File: src/rtl/sudoku_board_reader.sv
// ============================================================================
//  Module      : sudoku_board_reader
//  Description : Snapshots a 4x4 Sudoku board and streams it cell by cell over
//                valid/ready while tracking fill count, duplicates and verdict.
//  Revision    : 1.0 - initial release
// ============================================================================
`default_nettype none

module sudoku_board_reader #(
    parameter int VAL_W     = 3,
    parameter int MAX_DIGIT = 4
) (
    input  logic                 in_clka,
    input  logic                 in_restart,
    input  logic                 in_start,
    input  logic [16*VAL_W-1:0]  in_board,
    input  logic                 in_ready,
    output logic                 out_valid,
    output logic [3:0]           out_cell_idx,
    output logic [VAL_W-1:0]     out_cell_val,
    output logic                 out_last,
    output logic                 out_busy,
    output logic                 out_done,
    output logic [4:0]           out_filled_count,
    output logic                 out_conflict,
    output logic                 out_bad_val,
    output logic                 out_solved
);

    localparam logic [VAL_W-1:0] C_MAX_VAL = VAL_W'(MAX_DIGIT);

    typedef enum logic [1:0] {
        ST_IDLE = 2'd0,
        ST_SEND = 2'd1,
        ST_DONE = 2'd2
    } state_t;

    state_t                r_state;
    logic [16*VAL_W-1:0]   r_snap;
    logic [3:0]            r_idx;
    logic                  r_valid;
    logic                  r_busy;
    logic                  r_done;
    logic [4:0]            r_filled;
    logic                  r_conflict;
    logic                  r_bad;
    logic                  r_solved;
    logic [MAX_DIGIT-1:0]  r_row_seen [4];
    logic [MAX_DIGIT-1:0]  r_col_seen [4];
    logic [MAX_DIGIT-1:0]  r_box_seen [4];

    logic                  w_xfer;
    logic [VAL_W-1:0]      w_cur_val;
    logic [1:0]            w_row;
    logic [1:0]            w_col;
    logic [1:0]            w_box;
    logic [MAX_DIGIT-1:0]  w_onehot;
    logic                  w_legal;
    logic                  w_illegal;
    logic                  w_dup;
    logic [4:0]            w_next_filled;
    logic                  w_next_conflict;
    logic                  w_next_bad;

    assign w_xfer    = r_valid & in_ready;
    assign w_cur_val = r_snap[VAL_W*r_idx +: VAL_W];
    assign w_row     = r_idx[3:2];
    assign w_col     = r_idx[1:0];
    assign w_box     = {r_idx[3], r_idx[1]};

    generate
        for (genvar k = 0; k < MAX_DIGIT; k++) begin : g_onehot
            assign w_onehot[k] = (w_cur_val == VAL_W'(k + 1));
        end
    endgenerate

    assign w_legal   = (w_cur_val != '0) && (w_cur_val <= C_MAX_VAL);
    assign w_illegal = (w_cur_val > C_MAX_VAL);
    assign w_dup     = |(w_onehot & (r_row_seen[w_row] | r_col_seen[w_col] | r_box_seen[w_box]));

    // Post-transfer values, so the verdict can be registered alongside out_done
    assign w_next_filled   = (w_xfer && w_legal) ? r_filled + 5'd1 : r_filled;
    assign w_next_conflict = r_conflict | (w_xfer & w_legal & w_dup);
    assign w_next_bad      = r_bad | (w_xfer & w_illegal);

    always_ff @(posedge in_clka) begin
        if (in_restart) begin
            r_state    <= ST_IDLE;
            r_snap     <= '0;
            r_idx      <= '0;
            r_valid    <= 1'b0;
            r_busy     <= 1'b0;
            r_done     <= 1'b0;
            r_filled   <= '0;
            r_conflict <= 1'b0;
            r_bad      <= 1'b0;
            r_solved   <= 1'b0;
            for (int i = 0; i < 4; i++) begin
                r_row_seen[i] <= '0;
                r_col_seen[i] <= '0;
                r_box_seen[i] <= '0;
            end
        end else begin
            r_done <= 1'b0;
            case (r_state)
                ST_IDLE: begin
                    if (in_start) begin
                        r_snap     <= in_board;
                        r_idx      <= '0;
                        r_valid    <= 1'b1;
                        r_busy     <= 1'b1;
                        r_filled   <= '0;
                        r_conflict <= 1'b0;
                        r_bad      <= 1'b0;
                        r_solved   <= 1'b0;
                        for (int i = 0; i < 4; i++) begin
                            r_row_seen[i] <= '0;
                            r_col_seen[i] <= '0;
                            r_box_seen[i] <= '0;
                        end
                        r_state    <= ST_SEND;
                    end
                end
                ST_SEND: begin
                    if (w_xfer) begin
                        if (w_legal) begin
                            r_row_seen[w_row] <= r_row_seen[w_row] | w_onehot;
                            r_col_seen[w_col] <= r_col_seen[w_col] | w_onehot;
                            r_box_seen[w_box] <= r_box_seen[w_box] | w_onehot;
                        end
                        r_filled   <= w_next_filled;
                        r_conflict <= w_next_conflict;
                        r_bad      <= w_next_bad;
                        if (r_idx == 4'd15) begin
                            r_valid  <= 1'b0;
                            r_done   <= 1'b1;
                            r_solved <= (w_next_filled == 5'd16) && !w_next_conflict && !w_next_bad;
                            r_state  <= ST_DONE;
                        end else begin
                            r_idx <= r_idx + 4'd1;
                        end
                    end
                end
                ST_DONE: begin
                    r_busy  <= 1'b0;
                    r_state <= ST_IDLE;
                end
                default: begin
                    r_valid <= 1'b0;
                    r_busy  <= 1'b0;
                    r_state <= ST_IDLE;
                end
            endcase
        end
    end

    assign out_valid        = r_valid;
    assign out_cell_idx     = r_idx;
    assign out_cell_val     = w_cur_val;
    assign out_last         = r_valid && (r_idx == 4'd15);
    assign out_busy         = r_busy;
    assign out_done         = r_done;
    assign out_filled_count = r_filled;
    assign out_conflict     = r_conflict;
    assign out_bad_val      = r_bad;
    assign out_solved       = r_solved;

endmodule

`default_nettype wire

File: config.mk
export PLATFORM = ihp-sg13g2
export DESIGN_NAME = sudoku_board_reader
export DESIGN_NICKNAME = d
export VERILOG_FILES = /design/src/rtl/sudoku_board_reader.sv
export SDC_FILE = /design/constraint.sdc
export NUM_CORES = 1
export LEC_CHECK = 0
export ABC_CLOCK_PERIOD_IN_PS = 2300
export BUFFER_PORTS_ARGS = -buffer_cell sg13g2_buf_2
export CAP_MARGIN = 10
export CORE_UTILIZATION = 59
export DETAILED_ROUTE_END_ITERATION = 12
export GPL_TIMING_DRIVEN = 0
export HOLD_SLACK_MARGIN = 0.06
export PLACE_DENSITY = 0.87
export SYNTH_ARGS = -nofsm -noshare
export SYNTH_HDL_FRONTEND = slang
export SYNTH_SLANG_ARGS = --single-unit
File: constraint.sdc
create_clock -name in_clka -period 2.3 [get_ports in_clka]
set_clock_uncertainty 0.1 [all_clocks]
set_input_delay 0.46 -clock in_clka [delete_from_list [all_inputs] [get_ports in_clka]]
set_output_delay 0.46 -clock in_clka [all_outputs]
set_load 0.02 [all_outputs]
File: ihp-sg13g2_excerpts/config.mk
# Some lines of ihp-sg13g2/config.mk
# The design's config.mk overrides what is set with ?=.
export DONT_USE_CELLS += \
sg13g2_lgcp_1 \
sg13g2_sighold \
sg13g2_slgcp_1 \
sg13g2_dfrbp_2
export MIN_ROUTING_LAYER    ?= Metal2
export MAX_ROUTING_LAYER    ?= Metal5
File: ihp-sg13g2_excerpts/tech.lef
# Some lines of ihp-sg13g2/lef/sg13g2_tech.lef
LAYER Metal1
  TYPE ROUTING ;
  DIRECTION HORIZONTAL ;
  PITCH 0.42 ;
  WIDTH 0.16 ;
END Metal1
LAYER Metal2
  TYPE ROUTING ;
  DIRECTION VERTICAL ;
  PITCH 0.48 ;
  WIDTH 0.20 ;
END Metal2
LAYER Metal3
  TYPE ROUTING ;
  DIRECTION HORIZONTAL ;
  PITCH 0.42 ;
  WIDTH 0.20 ;
END Metal3
LAYER Metal4
  TYPE ROUTING ;
  DIRECTION VERTICAL ;
  PITCH 0.48 ;
  WIDTH 0.20 ;
END Metal4
LAYER Metal5
  TYPE ROUTING ;
  DIRECTION HORIZONTAL ;
  PITCH 0.42 ;
  WIDTH 0.20 ;
END Metal5
# Some lines of ihp-sg13g2/lef/sg13g2_stdcell.lef
SITE CoreSite
  CLASS CORE ;
  SIZE 0.48 BY 3.78 ;
END CoreSite
File: ihp-sg13g2_excerpts/setRC.tcl
# Some lines of ihp-sg13g2/setRC.tcl
# kohm/um and pF/um, for estimates until the routed wires are extracted.
set_layer_rc -layer Metal2 -resistance 2.53519E-03 -capacitance 1.69121E-04
set_layer_rc -layer Metal3 -resistance 1.54329E-03 -capacitance 1.82832E-04
set_layer_rc -layer Metal4 -resistance 6.31424E-04 -capacitance 1.66454E-04
set_layer_rc -layer Metal5 -resistance 6.84051E-04 -capacitance 8.57431E-05
set_wire_rc -signal -resistance 2.07259E-03 -capacitance 1.73072E-04
set_wire_rc -clock -resistance 2.48603E-03 -capacitance 1.44812E-04
File: ihp-sg13g2_excerpts/cells.lib
/* Parts of the Liberty data used for synthesis and timing (excerpt, values as in the source).
   Cells: for some kinds of gate, the type with the most instances after synthesis of the first run.
   It also covers part of the worst setup path after synthesis of the first run. Some of that path's
   arcs have their delay table, with only the index points near the path's slews and loads. Of an
   arc's conditions, only those that set its delay on the path are kept. Other cells, attributes and
   tables are omitted. */
/* ihp-sg13g2/lib/sg13g2_stdcell_typ_1p20V_25C.lib */
library (sg13g2_stdcell_typ_1p20V_25C) {
  delay_model : table_lookup;
  capacitive_load_unit (1,pf);
  leakage_power_unit : "1pW";
  time_unit : "1ns";
  voltage_unit : "1V";
  nom_temperature : 25;
  nom_voltage : 1.2;
  operating_conditions (sg13g2_stdcell_typ_1p20V_25C) {
    process : 1;
    temperature : 25;
    voltage : 1.2;
  }
  lu_table_template (TIMING_DELAY_7x7ds1) {
    variable_1 : input_net_transition;
    variable_2 : total_output_net_capacitance;
  }
  cell (sg13g2_a21oi_1) {
    area : 9.072;
    cell_leakage_power : 114.477;
    pin (Y) {
      direction : "output";
      function : "!((A1*A2)+B1)";
      max_capacitance : 0.3;
    }
    pin (A1) {
      direction : "input";
      capacitance : 0.00301392;
    }
    pin (A2) {
      direction : "input";
      capacitance : 0.00304949;
    }
    pin (B1) {
      direction : "input";
      capacitance : 0.00287829;
    }
  }
  cell (sg13g2_a21oi_2) {
    area : 14.5152;
    pin (Y) {
      direction : "output";
      function : "!((A1*A2)+B1)";
      max_capacitance : 0.6;
      timing () {
        related_pin : "A1";
        timing_sense : negative_unate;
        timing_type : combinational;
        cell_fall (TIMING_DELAY_7x7ds1) {
          index_1 ("0.0186, 0.0966");
          index_2 ("0.001, 0.0468");
          values ( \
            "0.0360945, 0.133629", \
            "0.0637239, 0.17566" \
          );
        }
      }
    }
    pin (A1) {
      direction : "input";
      capacitance : 0.00581304;
    }
    pin (A2) {
      direction : "input";
      capacitance : 0.00608028;
    }
    pin (B1) {
      direction : "input";
      capacitance : 0.00564011;
    }
  }
  cell (sg13g2_and2_1) {
    area : 9.072;
    cell_leakage_power : 137.61;
    pin (X) {
      direction : "output";
      function : "(A*B)";
      max_capacitance : 0.3;
    }
    pin (A) {
      direction : "input";
      capacitance : 0.00254256;
    }
    pin (B) {
      direction : "input";
      capacitance : 0.00253612;
    }
  }
  cell (sg13g2_buf_8) {
    area : 23.5872;
    pin (X) {
      direction : "output";
      function : "A";
      max_capacitance : 2.4;
      timing () {
        related_pin : "A";
        timing_sense : positive_unate;
        timing_type : combinational;
        cell_rise (TIMING_DELAY_7x7ds1) {
          index_1 ("0.0186, 0.0966");
          index_2 ("0.001, 0.1872");
          values ( \
            "0.0558704, 0.128711", \
            "0.0936785, 0.167695" \
          );
        }
      }
    }
    pin (A) {
      direction : "input";
      capacitance : 0.00856578;
    }
  }
  cell (sg13g2_dfrbpq_1) {
    area : 48.9888;
    cell_leakage_power : 510.516;
    pin (Q) {
      direction : "output";
      function : "IQ";
      max_capacitance : 0.3;
      timing () {
        related_pin : "CLK";
        timing_sense : non_unate;
        timing_type : rising_edge;
        cell_rise (TIMING_DELAY_7x7ds1) {
          index_1 ("0.0186, 0.0966");
          index_2 ("0.0234, 0.039, 0.0648");
          values ( \
            "0.221556, 0.264872, 0.336742", \
            "0.259702, 0.303134, 0.374646" \
          );
        }
      }
    }
    pin (CLK) {
      direction : "input";
      capacitance : 0.00276968;
    }
    pin (D) {
      direction : "input";
      capacitance : 0.00141962;
    }
    pin (RESET_B) {
      direction : "input";
      capacitance : 0.00508666;
    }
    ff (IQ,IQN) {
      clear : "RESET_B'";
      clocked_on : "CLK";
      next_state : "D";
    }
  }
  cell (sg13g2_mux2_1) {
    area : 18.144;
    cell_leakage_power : 246.339;
    pin (X) {
      direction : "output";
      function : "(!S*A0)+(S*A1)";
      max_capacitance : 0.3;
    }
    pin (A0) {
      direction : "input";
      capacitance : 0.00278055;
    }
    pin (A1) {
      direction : "input";
      capacitance : 0.00288461;
    }
    pin (S) {
      direction : "input";
      capacitance : 0.00505031;
    }
  }
  cell (sg13g2_mux4_1) {
    area : 38.1024;
    pin (X) {
      direction : "output";
      function : "(A0*(!S0*!S1))+(A1*(S0*!S1))+(A2*(!S0*S1))+(A3*(S0*S1))";
      max_capacitance : 0.3;
      timing () {
        related_pin : "S0";
        timing_sense : negative_unate;
        timing_type : combinational;
        when : "(A2 * !A3 * S1)";
        cell_fall (TIMING_DELAY_7x7ds1) {
          index_1 ("0.0186, 0.0966, 0.174");
          index_2 ("0.001, 0.0234");
          values ( \
            "0.194835, 0.275779", \
            "0.234428, 0.315231", \
            "0.259685, 0.3404" \
          );
        }
      }
    }
    pin (A0) {
      direction : "input";
      capacitance : 0.0027824;
    }
    pin (A1) {
      direction : "input";
      capacitance : 0.00275974;
    }
    pin (A2) {
      direction : "input";
      capacitance : 0.00278105;
    }
    pin (A3) {
      direction : "input";
      capacitance : 0.00284281;
    }
    pin (S0) {
      direction : "input";
      capacitance : 0.00824878;
    }
    pin (S1) {
      direction : "input";
      capacitance : 0.00501805;
    }
  }
  cell (sg13g2_nand2_1) {
    area : 7.2576;
    cell_leakage_power : 81.2456;
    pin (Y) {
      direction : "output";
      function : "!(A*B)";
      max_capacitance : 0.3;
      timing () {
        related_pin : "A";
        timing_sense : negative_unate;
        timing_type : combinational;
        cell_fall (TIMING_DELAY_7x7ds1) {
          index_1 ("0.174, 0.3294");
          index_2 ("0.001, 0.0234");
          values ( \
            "0.0657727, 0.201198", \
            "0.083334, 0.257155" \
          );
        }
      }
    }
    pin (A) {
      direction : "input";
      capacitance : 0.00288593;
    }
    pin (B) {
      direction : "input";
      capacitance : 0.00297812;
    }
  }
  cell (sg13g2_nor3_2) {
    area : 16.3296;
    pin (Y) {
      direction : "output";
      function : "!(A+B+C)";
      max_capacitance : 0.6;
      timing () {
        related_pin : "B";
        timing_sense : negative_unate;
        timing_type : combinational;
        cell_rise (TIMING_DELAY_7x7ds1) {
          index_1 ("0.0186, 0.0966");
          index_2 ("0.001, 0.0468");
          values ( \
            "0.0646975, 0.269395", \
            "0.0892436, 0.298488" \
          );
        }
      }
    }
    pin (A) {
      direction : "input";
      capacitance : 0.00575969;
    }
    pin (B) {
      direction : "input";
      capacitance : 0.0057518;
    }
    pin (C) {
      direction : "input";
      capacitance : 0.00557185;
    }
  }
}
; ---- The excerpt's cells in the synthesized netlist of the first run
[synth_cells_by_type]
columns = cell, n, total_area_um2
row1 = dfrbpq_1, 117, 5731.7
row2 = nand2_1, 112, 812.9
row3 = a21oi_1, 60, 544.3
row4 = and2_1, 55, 499.0
row5 = mux2_1, 49, 889.1
row6 = mux4_1, 24, 914.5
row7 = nor3_2, 8, 130.6
row8 = buf_8, 6, 141.5
row9 = a21oi_2, 1, 14.5
row10 = types not in the excerpt (28), 158, 1487.7
row11 = all cells, 590, 11165.7

; ---- Slew, load and delay along the worst setup path after synthesis of the first run
; No wires, ideal clock.
[synth_launch]
path_type = flip-flop to flip-flop
launch_clock_arrival_ns = 0.0000
[synth_arcs]
columns = cell, pins, edges, in_slew_ns, fanout, load_cap_pF, cell_delay_ns, t_out_ns
row1 = dfrbpq_1, CLK to Q, rise to rise, 0.0000, 2, 0.0373, 0.2511, 0.2511
row2 = buf_16, A to X, rise to rise, 0.1589, 9, 0.0960, 0.1328, 0.3839
row3 = buf_16, A to X, rise to rise, 0.0433, 10, 0.0624, 0.0801, 0.4640
row4 = mux4_1, S0 to X, rise to fall, 0.0304, 1, 0.0028, 0.2075, 0.6715
row5 = nand2_1, A to Y, fall to rise, 0.0381, 1, 0.0026, 0.0328, 0.7043
row6 = and4_1, D to X, rise to rise, 0.0285, 1, 0.0087, 0.1718, 0.8760
row7 = buf_8, A to X, rise to rise, 0.0606, 7, 0.0258, 0.0860, 0.9621
row8 = a21oi_2, A1 to Y, rise to fall, 0.0282, 1, 0.0058, 0.0498, 1.0119
row9 = nor3_2, B to Y, fall to rise, 0.0385, 8, 0.0271, 0.1881, 1.2000
row10 = nand2_1, A to Y, rise to fall, 0.2036, 1, 0.0026, 0.0792, 1.2792
row11 = buf_2, A to X, fall to fall, 0.0588, 9, 0.0464, 0.1414, 1.4206
row12 = nor3_2, C to Y, fall to rise, 0.0817, 4, 0.0204, 0.1549, 1.5755
row13 = mux2_1, S to X, rise to fall, 0.1674, 1, 0.0014, 0.1927, 1.7682
[synth_path_end]
arrival_ns = 1.7682
t_required_ns = 2.0778
slack_ns = 0.3096

==> out/qor.yml, run 1 <==
setup_path:
  reg2regPathDepth: 15
  criticalPathCategory: "register to output port"
  crit_fanout: 8
  end_kind: "output port"
  crit_required_ns: 1.74
  crit_arrival_ns: 1.64
  worstSetupStartpointType: "register"
grt:
  grtUsageTotal_pct: 10.84
  grt_first_pass_wirelength_um: 36060
  grt_max_degree: 17
  grt.busiest_layer: "Metal2"
  grt_overflow: 0
  use_metal4_pct: 0.2763
  antenna_found_initial: 0
  grt_pass1_vias: 5285
  grtUsagemetal3_pct: 15.70
  grt_use_metal2_pct: 28.86
synthesis:
  yosys-top-cells-area: "dfrbpq_1, mux4_1, mux2_1, nand2_1, a21oi_1"
  synth_compound_area_share_pct: 7.149
  synthFlopType: "dfrbpq_1"
  synth_xor_area_share_pct: 0
  yosysTopAreaCell: "dfrbpq_1"
  ys_warn_count: 1
  yosysMostFrequentCell: "dfrbpq_1"
  syn_avg_cell_area_um2: 18.93
  synthCells: 590
  yosysUniqueCellTypes: 37
  yosysSeqAreaShare_pct: 51.33
  synthMuxAreaShare_pct: 16.33
  ys_ff_latch: 117
  yosys-top-cells-count: "dfrbpq_1, nand2_1, a21oi_1"
  yosys.area.top_type_share_pct: 51.33
  synth_area_um2: 11170
  synth_simple_gate_area_share_pct: 19.68
  synth_comb_area_leader: "simple AND/OR/NAND/NOR gates"
final_layout:
  drive_gt1_share_pct: 19.45
  area_growth_pct: 25.98
  regArea_um2: 5735
  final_nets: 922
  final_util_pct: 75.30
  nFillCells: 732
  diodes: 0
  multi_input_area_um2: 4823
worst_hold_path:
  min_path_cells: 3
  hp-class: "primary input to register"
clocking:
  clockBufferDepth: 3
  numCtsBuffers: 49
  cts.sink_count: 117
  htreeDepth: 5
  clkSlewWorstSetupHoldPaths_ns: 0.04
  cts_tree: "built"
  root_buffer: "buf_4"
  clk_latency_ns: 0.43
timing:
  max_freq_mhz: 454.7
  finalHoldViolations: 0
  tns_ns: 0
  drv_fanout: 1
  drv_slew: 0
  period_share_pct: 95.62
  tightest_slew_ns: 0.3528
  relSlewSlack_pct: 85.93
  setup_viol: 0
  fin_crit_ns: 2.199
detailed_routing:
  viasPerCell: 5.870
  drt-pass1-iter-count: 5
  wire_per_inst_um: 26.20
  postRouteAntennaNets: 0
  drcViolationCount: 0
  drtIter0Drc: 401
  wl_um: 23030
  vias: 5160
placed_design:
  port_buffers: 70
  place_congestion: 0.5316
  dp_hpwl_um: 16850
outcome:
  outcome: "finished, violations left"
  violations: "max-fanout violations"
floorplan:
  die_x_um: 172.6
  taps: 0
  io_pins: 71
  design.core.area_um2: 18680
  num_rows: 36
  start_util_pct: 59.77
  dieArea_um2: 29780
  die_y_um: 172.6
power_and_ir_drop:
  seqPwrFrac_pct: 59.1
  pwr_density_cell_nw_per_um2: 341.4
  switching_share_pct: 17.16
  p_leak_nw: 393.7
  peakVddDrop_mv: 6.939
  combPwrFrac_pct: 5.9
  p_switching_uw: 824.2
  pwr-share-clk_pct: 35.1
  power.total_mw: 4.802
  power.internal_mw: 3.978
run:
  max_cap_violations: 0
==> state kept, by name (all words and copies together) (netlist names), 2 cells and up, named ones only <==
signal / count
r_state: 2
r_row_seen: 16
r_snap: 48
out_cell_idx: 4
r_col_seen: 16
out_filled_count: 5
r_box_seen: 16
==> worst max-delay path, stage by stage (launching register included) <==
cell	delay [ns]
dfrbpq_2	0.23
buf_4	0.12
buf_4	0.14
mux4_1	0.18
a22oi_1	0.14
and2_1	0.13
buf_4	0.10
inv_2	0.06
buf_2	0.11
==> path summary, 6_finish.rpt <==
check / start / endpoint / slack, ns
max: out_cell_idx[1]$_SDFFE_PP0P_ / out_cell_val[2] / 0.10
min: in_board[4] / r_snap[4]$_SDFFE_PP0P_ / 0.10
max reg2reg: out_cell_idx[0]$_SDFFE_PP0P_ / r_box_seen[3][2]$_SDFFCE_PN0P_ / 0.12
min reg2reg: r_snap[0]$_SDFFE_PP0P_ / r_snap[0]$_SDFFE_PP0P_ / 0.20
==> power by group through the flow <==
| stage | sequential, mW | clock (mW) | combinational, mW |
|---|---|---|---|
| after floorplan | 2.86 | 0 | 0.169 |
| after CTS | 2.83 | 1.68 | 0.272 |
| after global routing | 2.84 | 1.80 | 0.313 |
| after global placement | 2.86 | 0 | 0.244 |
| after detailed placement | 2.86 | 0 | 0.266 |
| final | 2.84 | 1.68 | 0.283 |
==> area by class of cell <==
type / instances / share of cell area, %
sequential: 117 / 40.77
multi-input combinational: 415 / 34.28
timing repair buffer: 113 / 8.049
clock buffer: 49 / 6.088
tie: 117 / 6.036
buffer: 44 / 3.779
inverter: 13 / 0.5675
clock inverter: 11 / 0.4256
==> per-stage QoR <==
step	cells	instance area, µm²	worst slack, ns	hold slack, ns
6_report	879	14070	0.1008	0.1005
5_1_grt	879	14070	-0.008597	0.06304
4_1_cts	875	13970	0.01037	0.08984
3_5_place_dp	806	12860	-0.8606	0.1898
3_3_place_gp	776	12640	0.1016	0.1860
2_1_floorplan	706	12010	0.3096	0.1772
==> routing by layer <==
metal | routed length (µm) | vias up | part of all wire (%)
Metal4 | 1227 | 2 | 5.3
Metal5 | 13 | - | 0.056
Metal1 | - | 2587 | -
Metal3 | 9377 | 189 | 41
Metal2 | 12420 | 2382 | 54
==> cells in the final DEF, fill, tap and decap left out, drive strengths merged, types with 3 or more instances in the layout <==
cell type / instances
nand2b: 5
nand2: 113
nor3: 23
nand4: 3
dfrbpq: 117
buf: 206
mux2: 50
and2: 55
o21ai: 14
a21oi: 61
tiehi: 117
mux4: 24
inv: 24
nor2: 27
nand3: 4
or2: 14
a221oi: 3
a22oi: 4
nor2b: 5
==> kinds of logic after synthesis <==
family,Yosys count
AND/OR/NAND/NOR,257
flip-flops,117
AO/OA/AOI/OAI,84
multiplexers,74
buffers and inverters,57
other,1
==> timing repair <==
| item | CTS | global route |
|---|---|---|
| gates resized for setup | 10 | 7 |
| setup buffers | 9 | 4 |
| hold buffers | 0 | 0 |
| pin swaps | 8 | 3 |
| setup endpoints to repair | 59 | 36 |
Power figures use the tool's default switching activity.
==> run 2: changes to the inputs <==
- RECOVER_POWER: unset -> 100
==> out/qor.yml, run 2 (synthesis results as in run 1) <==
worst_hold_path:
  holdPathEnd: "r_snap[7]$_SDFFE_PP0P_"
  hp-start: "in_board[7]"
  hp-class: "primary input to register"
  min_path_cells: 3  # unchanged
power_and_ir_drop:
  power.total_mw: 4.796  # -0.13%
  power.internal_mw: 3.975  # about the same
  p_leak_nw: 393.4  # about the same
  combPwrFrac_pct: 5.8  # about the same
  pwr_density_cell_nw_per_um2: 342.3  # +0.28%
  pwr-share-clk_pct: 35.0  # about the same
  seqPwrFrac_pct: 59.1  # about the same
  peakVddDrop_mv: 6.949  # +0.14%
  p_switching_uw: 820.9  # -0.40%
  switching_share_pct: 17.12  # -0.048 points
setup_path:
  reg2reg_slack_ns: 0.1  # -0.02 ns
  cp_num_buf_inv: 7  # +2
  crit_arrival_ns: 2.41  # +0.77 ns
  cpPeakStageDelay_ns: 0.24  # about the same
  cpMostUsedCell: "buf_16"
  rr_endpoint: "r_row_seen[2][3]$_SDFFCE_PN0P_"
  worstSetupStartpointType: "register"
  crit_fanout: 8  # unchanged
  criticalPathCategory: "register to register"
  crit_slowest_cell: "mux4_1"
  crit_required_ns: 2.51  # +0.77 ns
  reg2regPathDepth: 15  # unchanged
  end_kind: "register"
  path_cells: "buf_16, buf_16, buf_16, buf_8, mux4_1, nand2_1, and4_1, buf_8, a21oi_2, nor3_2, buf_1, nand3_1, nor2_2, buf_1, mux2_1"
  reg2reg_from: "out_cell_idx[0]$_SDFFE_PP0P_"
  critPathTopFamily: "simple AND/OR/NAND/NOR gates"
detailed_routing:
  viasPerCell: 5.896  # +0.45%
  vias: 5183  # +0.45%
  wl_um: 23010  # about the same
  wl_metal4_um: 1078  # -12%
  drt-pass1-iter-count: 5  # unchanged
  wl_metal2_um: 12540  # +0.97%
  drtIter0Drc: 396  # -1.2%
  drcViolationCount: 0  # unchanged
  wl_metal3_um: 9374  # about the same
  wire_per_inst_um: 26.18  # about the same
  postRouteAntennaNets: 0  # unchanged
grt:
  antenna_found_initial: 0  # unchanged
  grtUsageTotal_pct: 10.84  # unchanged
  grt_overflow: 0  # unchanged
  grt_pass1_vias: 5285  # unchanged
  grt_first_pass_wirelength_um: 36060  # unchanged
  grt_max_degree: 17  # unchanged
timing:
  setup_viol: 0  # unchanged
  whs_ns: 0.1013  # +0.0008480 ns
  max_freq_mhz: 453.8  # -0.19%
  finalHoldViolations: 0  # unchanged
  setup_ws_ns: 0.09662  # -0.004175 ns
  tightest_slew_ns: 0.3748  # +0.02196 ns
  drv_slew: 0  # unchanged
  period_share_pct: 95.80  # +0.18 points
  drv_fanout: 1  # unchanged
  relSlewSlack_pct: 85.05  # -0.88 points
  fin_crit_ns: 2.203  # +0.004174 ns
final_layout:
  mostFrequentLayoutCell: "tiehi"
  diodes: 0  # unchanged
  drive_gt1_share_pct: 17.06  # -2.4 points
  largest_reg_flops: 48  # unchanged
  largest-register: "r_snap"
  final_cell_mix: "tiehi, dfrbpq_1, nand2_1"
  area_growth_pct: 25.48
  final_nets: 922  # unchanged
floorplan:
  die_x_um: 172.6  # unchanged
  io_pins: 71  # unchanged
  dieArea_um2: 29780  # unchanged
  die_y_um: 172.6  # unchanged
  design.core.area_um2: 18680  # unchanged
  taps: 0  # unchanged
  num_rows: 36  # unchanged
  start_util_pct: 59.77  # unchanged
clocking:
  numCtsBuffers: 49  # unchanged
  cts_tree: "built"
  cts.sink_count: 117  # unchanged
  root_buffer: "buf_4"
  clkSlewWorstSetupHoldPaths_ns: 0.04  # about the same
  htreeDepth: 5  # unchanged
  clockBufferDepth: 3  # unchanged
  clk_latency_ns: 0.43  # about the same
placed_design:
  dp_hpwl_um: 16850  # unchanged
  place_worst_setup_slack_ns: -0.8606  # unchanged
  place_congestion: 0.5316  # unchanged
  port_buffers: 70  # unchanged
run:
  max_cap_violations: 0  # unchanged
outcome:
  outcome: "finished, violations left"
  violations: "max-fanout violations"
==> run 2: cell type report <==
type | instances | area, µm²
inverters | 13 | 79.83
repair buffers | 113 | 1101
clock buffers | 49 | 856.4
clock inverters | 11 | 59.88
multi-input cells | 415 | 4815
fillers | 745 | 4670
plain buffers | 44 | 513.5
tie cells | 117 | 849.1
flip-flops and latches | 117 | 5735
==> run 2: worst register-to-register path, stage by stage, from the launching register on <==
cell and delay [ns]:
dfrbpq_2 0.21, buf_16 0.08, buf_16 0.08, buf_16 0.08
buf_8 0.09, mux4_1 0.24, nand2_1 0.05, and4_1 0.18
buf_8 0.09, a21oi_2 0.06, nor3_2 0.10, buf_1 0.10
nand3_1 0.23, nor2_2 0.10, buf_1 0.13, mux2_1 0.18
==> run 2: stage by stage <==
step / setup TNS, ns / area, µm² / std cells / util, %
2_1_floorplan: 0 / 12010 / 706 / -
3_3_place_gp: 0 / 12640 / 776 / 67.68
3_5_place_dp: -38.92 / 12860 / 806 / 68.84
4_1_cts: 0 / 13970 / 875 / 74.77
5_1_grt: -0.04508 / 14010 / 879 / 75.00
6_report: 0 / 14010 / 879 / 75.00
==> run 2: routing by layer <==
| layer | vias to the layer above | part of all wire (%) | GRT usage [%] |
|---|---|---|---|
| Metal1 | 2581 | - | - |
| Metal2 | 2393 | 54 | 28.86 |
| Metal3 | 207 | 41 | 15.70 |
| Metal4 | 2 | 4.7 | 0.2763 |
| Metal5 | - | 0.096 | 0 |
==> run 2: timing repair <==
| item | 4_1_cts | 5_1_grt |
|---|---|---|
| setup buffers | 9 | 4 |
| setup endpoints to repair | 59 | 36 |
| hold buffers | 0 | 0 |
| pin swaps | 8 | 3 |
| endpoints found under the hold margin | 0 | 0 |
| cloned | 0 | 0 |
| resized for setup | 10 | 7 |
==> run 2: power by group through the flow <==
stage,Sequential (mW),Clock [mW],Combinational (mW)
final,2.84,1.68,0.281
after global routing,2.84,1.80,0.310
after CTS,2.83,1.68,0.272
after detailed placement,2.86,0,0.266
after global placement,2.86,0,0.244
after floorplan,2.86,0,0.169
==> run 2: worst max path at each step <==
| stage | slack, ns | from | depth (start not counted) | endpoint |
|---|---|---|---|---|
| 5_1_grt | -0.02 | out_cell_idx[0]$_SDFFE_PP0P_ | 15 | r_row_seen[2][3]$_SDFFCE_PN0P_ |
| 2_1_floorplan | 0.31 | out_cell_idx[0]$_SDFFE_PP0P_ | 12 | r_col_seen[0][2]$_SDFFCE_PN0P_ |
| 4_1_cts | 0.01 | out_cell_idx[0]$_SDFFE_PP0P_ | 10 | out_cell_val[1] |
| 3_5_place_dp | -0.86 | out_cell_idx[0]$_SDFFE_PP0P_ | 15 | r_box_seen[1][3]$_SDFFCE_PN0P_ |
| 6_report | 0.1 | out_cell_idx[0]$_SDFFE_PP0P_ | 15 | r_row_seen[2][3]$_SDFFCE_PN0P_ |
| 3_3_place_gp | 0.10 | out_cell_idx[1]$_SDFFE_PP0P_ | 11 | r_row_seen[1][3]$_SDFFCE_PN0P_ |
==> run 3: changes to the inputs <==
- ABC_AREA: unset -> 1
==> out/qor.yml, run 3 <==
synthesis:
  yosysUniqueCellTypes: 28  # -24%
  yosys.area.top_type_share_pct: 50.93  # -0.40 points
  ys_ff_latch: 117  # unchanged
  ys_warn_count: 1  # unchanged
  syn_avg_cell_area_um2: 14.12  # -25%
  yosysSeqAreaShare_pct: 50.93  # -0.40 points
  synthFlopType: "dfrbpq_1"
  yosys-top-cells-count: "nand2_1, inv_1, o21ai_1"
  synthCells: 797  # +35%
  synth_area_um2: 11250  # +0.80%
  yosysMostFrequentCell: "nand2_1"
  yosys-top-cells-area: "dfrbpq_1, o21ai_1, nand2_1, a21oi_1, inv_1"
  yosysTopAreaCell: "dfrbpq_1"
detailed_routing:
  wl_metal4_um: 1500  # +39%
  wl_metal2_um: 12520  # -0.16%
  drcViolationCount: 0  # unchanged
  wire_per_inst_um: 21.73  # -17%
  vias: 5982  # +15%
  drtIter0Drc: 316  # -20%
  postRouteAntennaNets: 0  # unchanged
  wl_um: 23560  # +2.4%
  drt-pass1-iter-count: 4  # -1
  wl_metal3_um: 9521  # +1.6%
  viasPerCell: 5.518  # -6.4%
clocking:
  numCtsBuffers: 49  # unchanged
  cts.sink_count: 117  # unchanged
  htreeDepth: 5  # unchanged
  clockBufferDepth: 3  # unchanged
  hold_buffers: 0  # unchanged
  clkSlewWorstSetupHoldPaths_ns: 0.03  # about the same
  cts_tree: "built"
  clk_latency_ns: 0.43  # about the same
  root_buffer: "buf_4"
floorplan:
  num_rows: 36  # unchanged
  die_x_um: 173.1  # +0.32%
  start_util_pct: 60.04  # +0.27 points
  taps: 0  # unchanged
  die_y_um: 173.1  # +0.32%
  dieArea_um2: 29970  # +0.63%
  io_pins: 71  # unchanged
  design.core.area_um2: 18750  # +0.35%
grt:
  antenna_found_initial: 0  # unchanged
  grt_pass1_vias: 5837  # +10%
  grtUsageTotal_pct: 10.68  # -0.16 points
  grtUsagemetal3_pct: 15.43  # -0.26 points
  grt_max_degree: 17  # unchanged
  grt_use_metal2_pct: 28.45  # -0.40 points
  grt_first_pass_wirelength_um: 37180  # +3.1%
  use_metal4_pct: 0.4345  # +0.16 points
  grt_overflow: 0  # unchanged
  grt.busiest_layer: "Metal2"
setup_path:
  reg2regPathDepth: 19  # +4
  worstSetupStartpointType: "register"
  reg2reg_from: "out_cell_idx[0]$_SDFFE_PP0P_"
  critPathTopFamily: "simple AND/OR/NAND/NOR gates"
  crit_required_ns: 1.74  # -0.77 ns
  end_kind: "output port"
  criticalPathCategory: "register to output port"
  crit_slowest_cell: "dfrbpq_1"
  cp.depth: 11  # -4
  reg2reg_slack_ns: 0.18  # +0.08 ns
  crit_arrival_ns: 1.58  # -0.83 ns
  cp_num_buf_inv: 4  # -3
  crit_fanout: 6  # -2
  path_cells: "buf_8, nand2_2, buf_1, nor2_1, a21oi_1, nand2_1, nand2_1, inv_1, nor2_1, nand2_2, buf_2"
  rr_endpoint: "out_solved$_SDFFE_PP0P_"
  cpPeakStageDelay_ns: 0.22  # -0.02 ns
final_layout:
  largest_reg_flops: 48  # unchanged
  largest-register: "r_snap"
  final_cell_mix: "nand2_1, inv_1, o21ai_1"
  mostFrequentLayoutCell: "nand2_1"
  area_growth_pct: 24.21
  diodes: 0  # unchanged
  final_nets: 1127  # +22%
  drive_gt1_share_pct: 15.59  # -1.5 points
  final_cells: 1084  # +23%
outcome:
  violations: "max-fanout violations"
  outcome: "finished, violations left"
placed_design:
  port_buffers: 69  # -1.4%
  placedCellCount: 1011  # +25%
  place_congestion: 0.5183  # -2.5%
  dp_hpwl_um: 18000  # +6.8%
timing:
  rsz0062_at_grt: "false"
  tns_ns: 0  # unchanged
  drv_slew: 0  # unchanged
  period_share_pct: 93.11  # -2.7 points
  fin_crit_ns: 2.142  # -0.06185 ns
  drv_fanout: 1  # unchanged
  whs_ns: 0.1227  # +0.02137 ns
  setup_viol: 0  # unchanged
  finalHoldViolations: 0  # unchanged
  tightest_slew_ns: 0.3268  # -0.04800 ns
  relSlewSlack_pct: 86.97  # +1.9 points
  max_freq_mhz: 467.0  # +2.9%
power_and_ir_drop:
  pwr_density_cell_nw_per_um2: 357.1  # +4.3%
  peakVddDrop_mv: 20.31  # +190%
  p_leak_nw: 369.6  # -6.1%
worst_hold_path:
  holdPathEnd: "out_conflict$_SDFFE_PP0P_"
  hp-class: "primary input to register"
  min_path_cells: 2  # -1
  hp-start: "in_restart"
run:
  max_cap_violations: 0  # unchanged
## run 3: cell count changes after synthesis, sizes merged, moves of 9 or more
cell   delta
nor3     -17
inv     +121
o21ai   +110
nor2     +61
nand2    +50
a21oi    +21
and2     -55
nand3    +15
buf      -11
or2      -14
mux4     -24
a22oi     +9
mux2     -50
## run 3: power by group
group | total [mW] | switching (mW) | internal [mW]
sequential | 2.87 | 0.0239 | 2.85
clock | 1.67 | 0.623 | 1.05
combinational | 0.454 | 0.304 | 0.149
## run 3: stage by stage
stage	worst slack, ns	power, mW	cell area [µm²]	util, %
finish	0.1585	4.992	13980	74.57
global route	0.004929	5.158	13980	74.57
CTS	0.01399	4.977	13960	74.45
detailed placement	-0.2085	3.323	12930	68.99
global placement	0.2550	3.296	12720	67.87
floorplan	0.4733	3.170	12100	-
## run 3: worst max-delay path by stage
stage	from	endpoint
final	out_cell_idx[0]$_SDFFE_PP0P_	out_cell_val[1]
after global routing	out_cell_idx[1]$_SDFFE_PP0P_	r_col_seen[1][0]$_SDFFCE_PN0P_
after CTS	out_cell_idx[1]$_SDFFE_PP0P_	out_cell_val[0]
after detailed placement	out_cell_idx[1]$_SDFFE_PP0P_	r_row_seen[3][3]$_SDFFCE_PN0P_
after global placement	out_cell_idx[1]$_SDFFE_PP0P_	out_solved$_SDFFE_PP0P_
after floorplan	out_cell_idx[1]$_SDFFE_PP0P_	out_solved$_SDFFE_PP0P_
## run 3: logic make-up after synthesis
group | Yosys count | share of synthesized area [%]
AO/OA/AOI/OAI | 219 | 18.00
buffers and inverters | 167 | 9.834
flip-flops | 117 | 50.93
AND/OR/NAND/NOR | 291 | 20.91
other | 1 | 0.06449
XOR/XNOR | 2 | 0.2580
## run 3: routing by layer
metal	part of all wire, %	vias to the layer above
Metal5	0.10	-
Metal4	6.4	5
Metal3	40	247
Metal2	53	2645
Metal1	-	3085
## run 3: what timing repair did
action,4_1_cts,5_1_grt
setup endpoints to repair,33,39
resized for setup,9,10
pin swaps,5,4
setup buffers,9,4
## run 3: final cells by class
| type | count | area [µm²] |
|---|---|---|
| inverters | 134 | 749.3 |
| multi-input cells | 512 | 4431 |
| clock inverters | 11 | 59.88 |
| flip-flops and latches | 117 | 5734 |
| repair buffers | 111 | 941.7 |
| clock buffers | 49 | 856.4 |
| tie cells | 117 | 849.1 |
| fillers | 885 | 4766 |
| plain buffers | 33 | 359.3 |
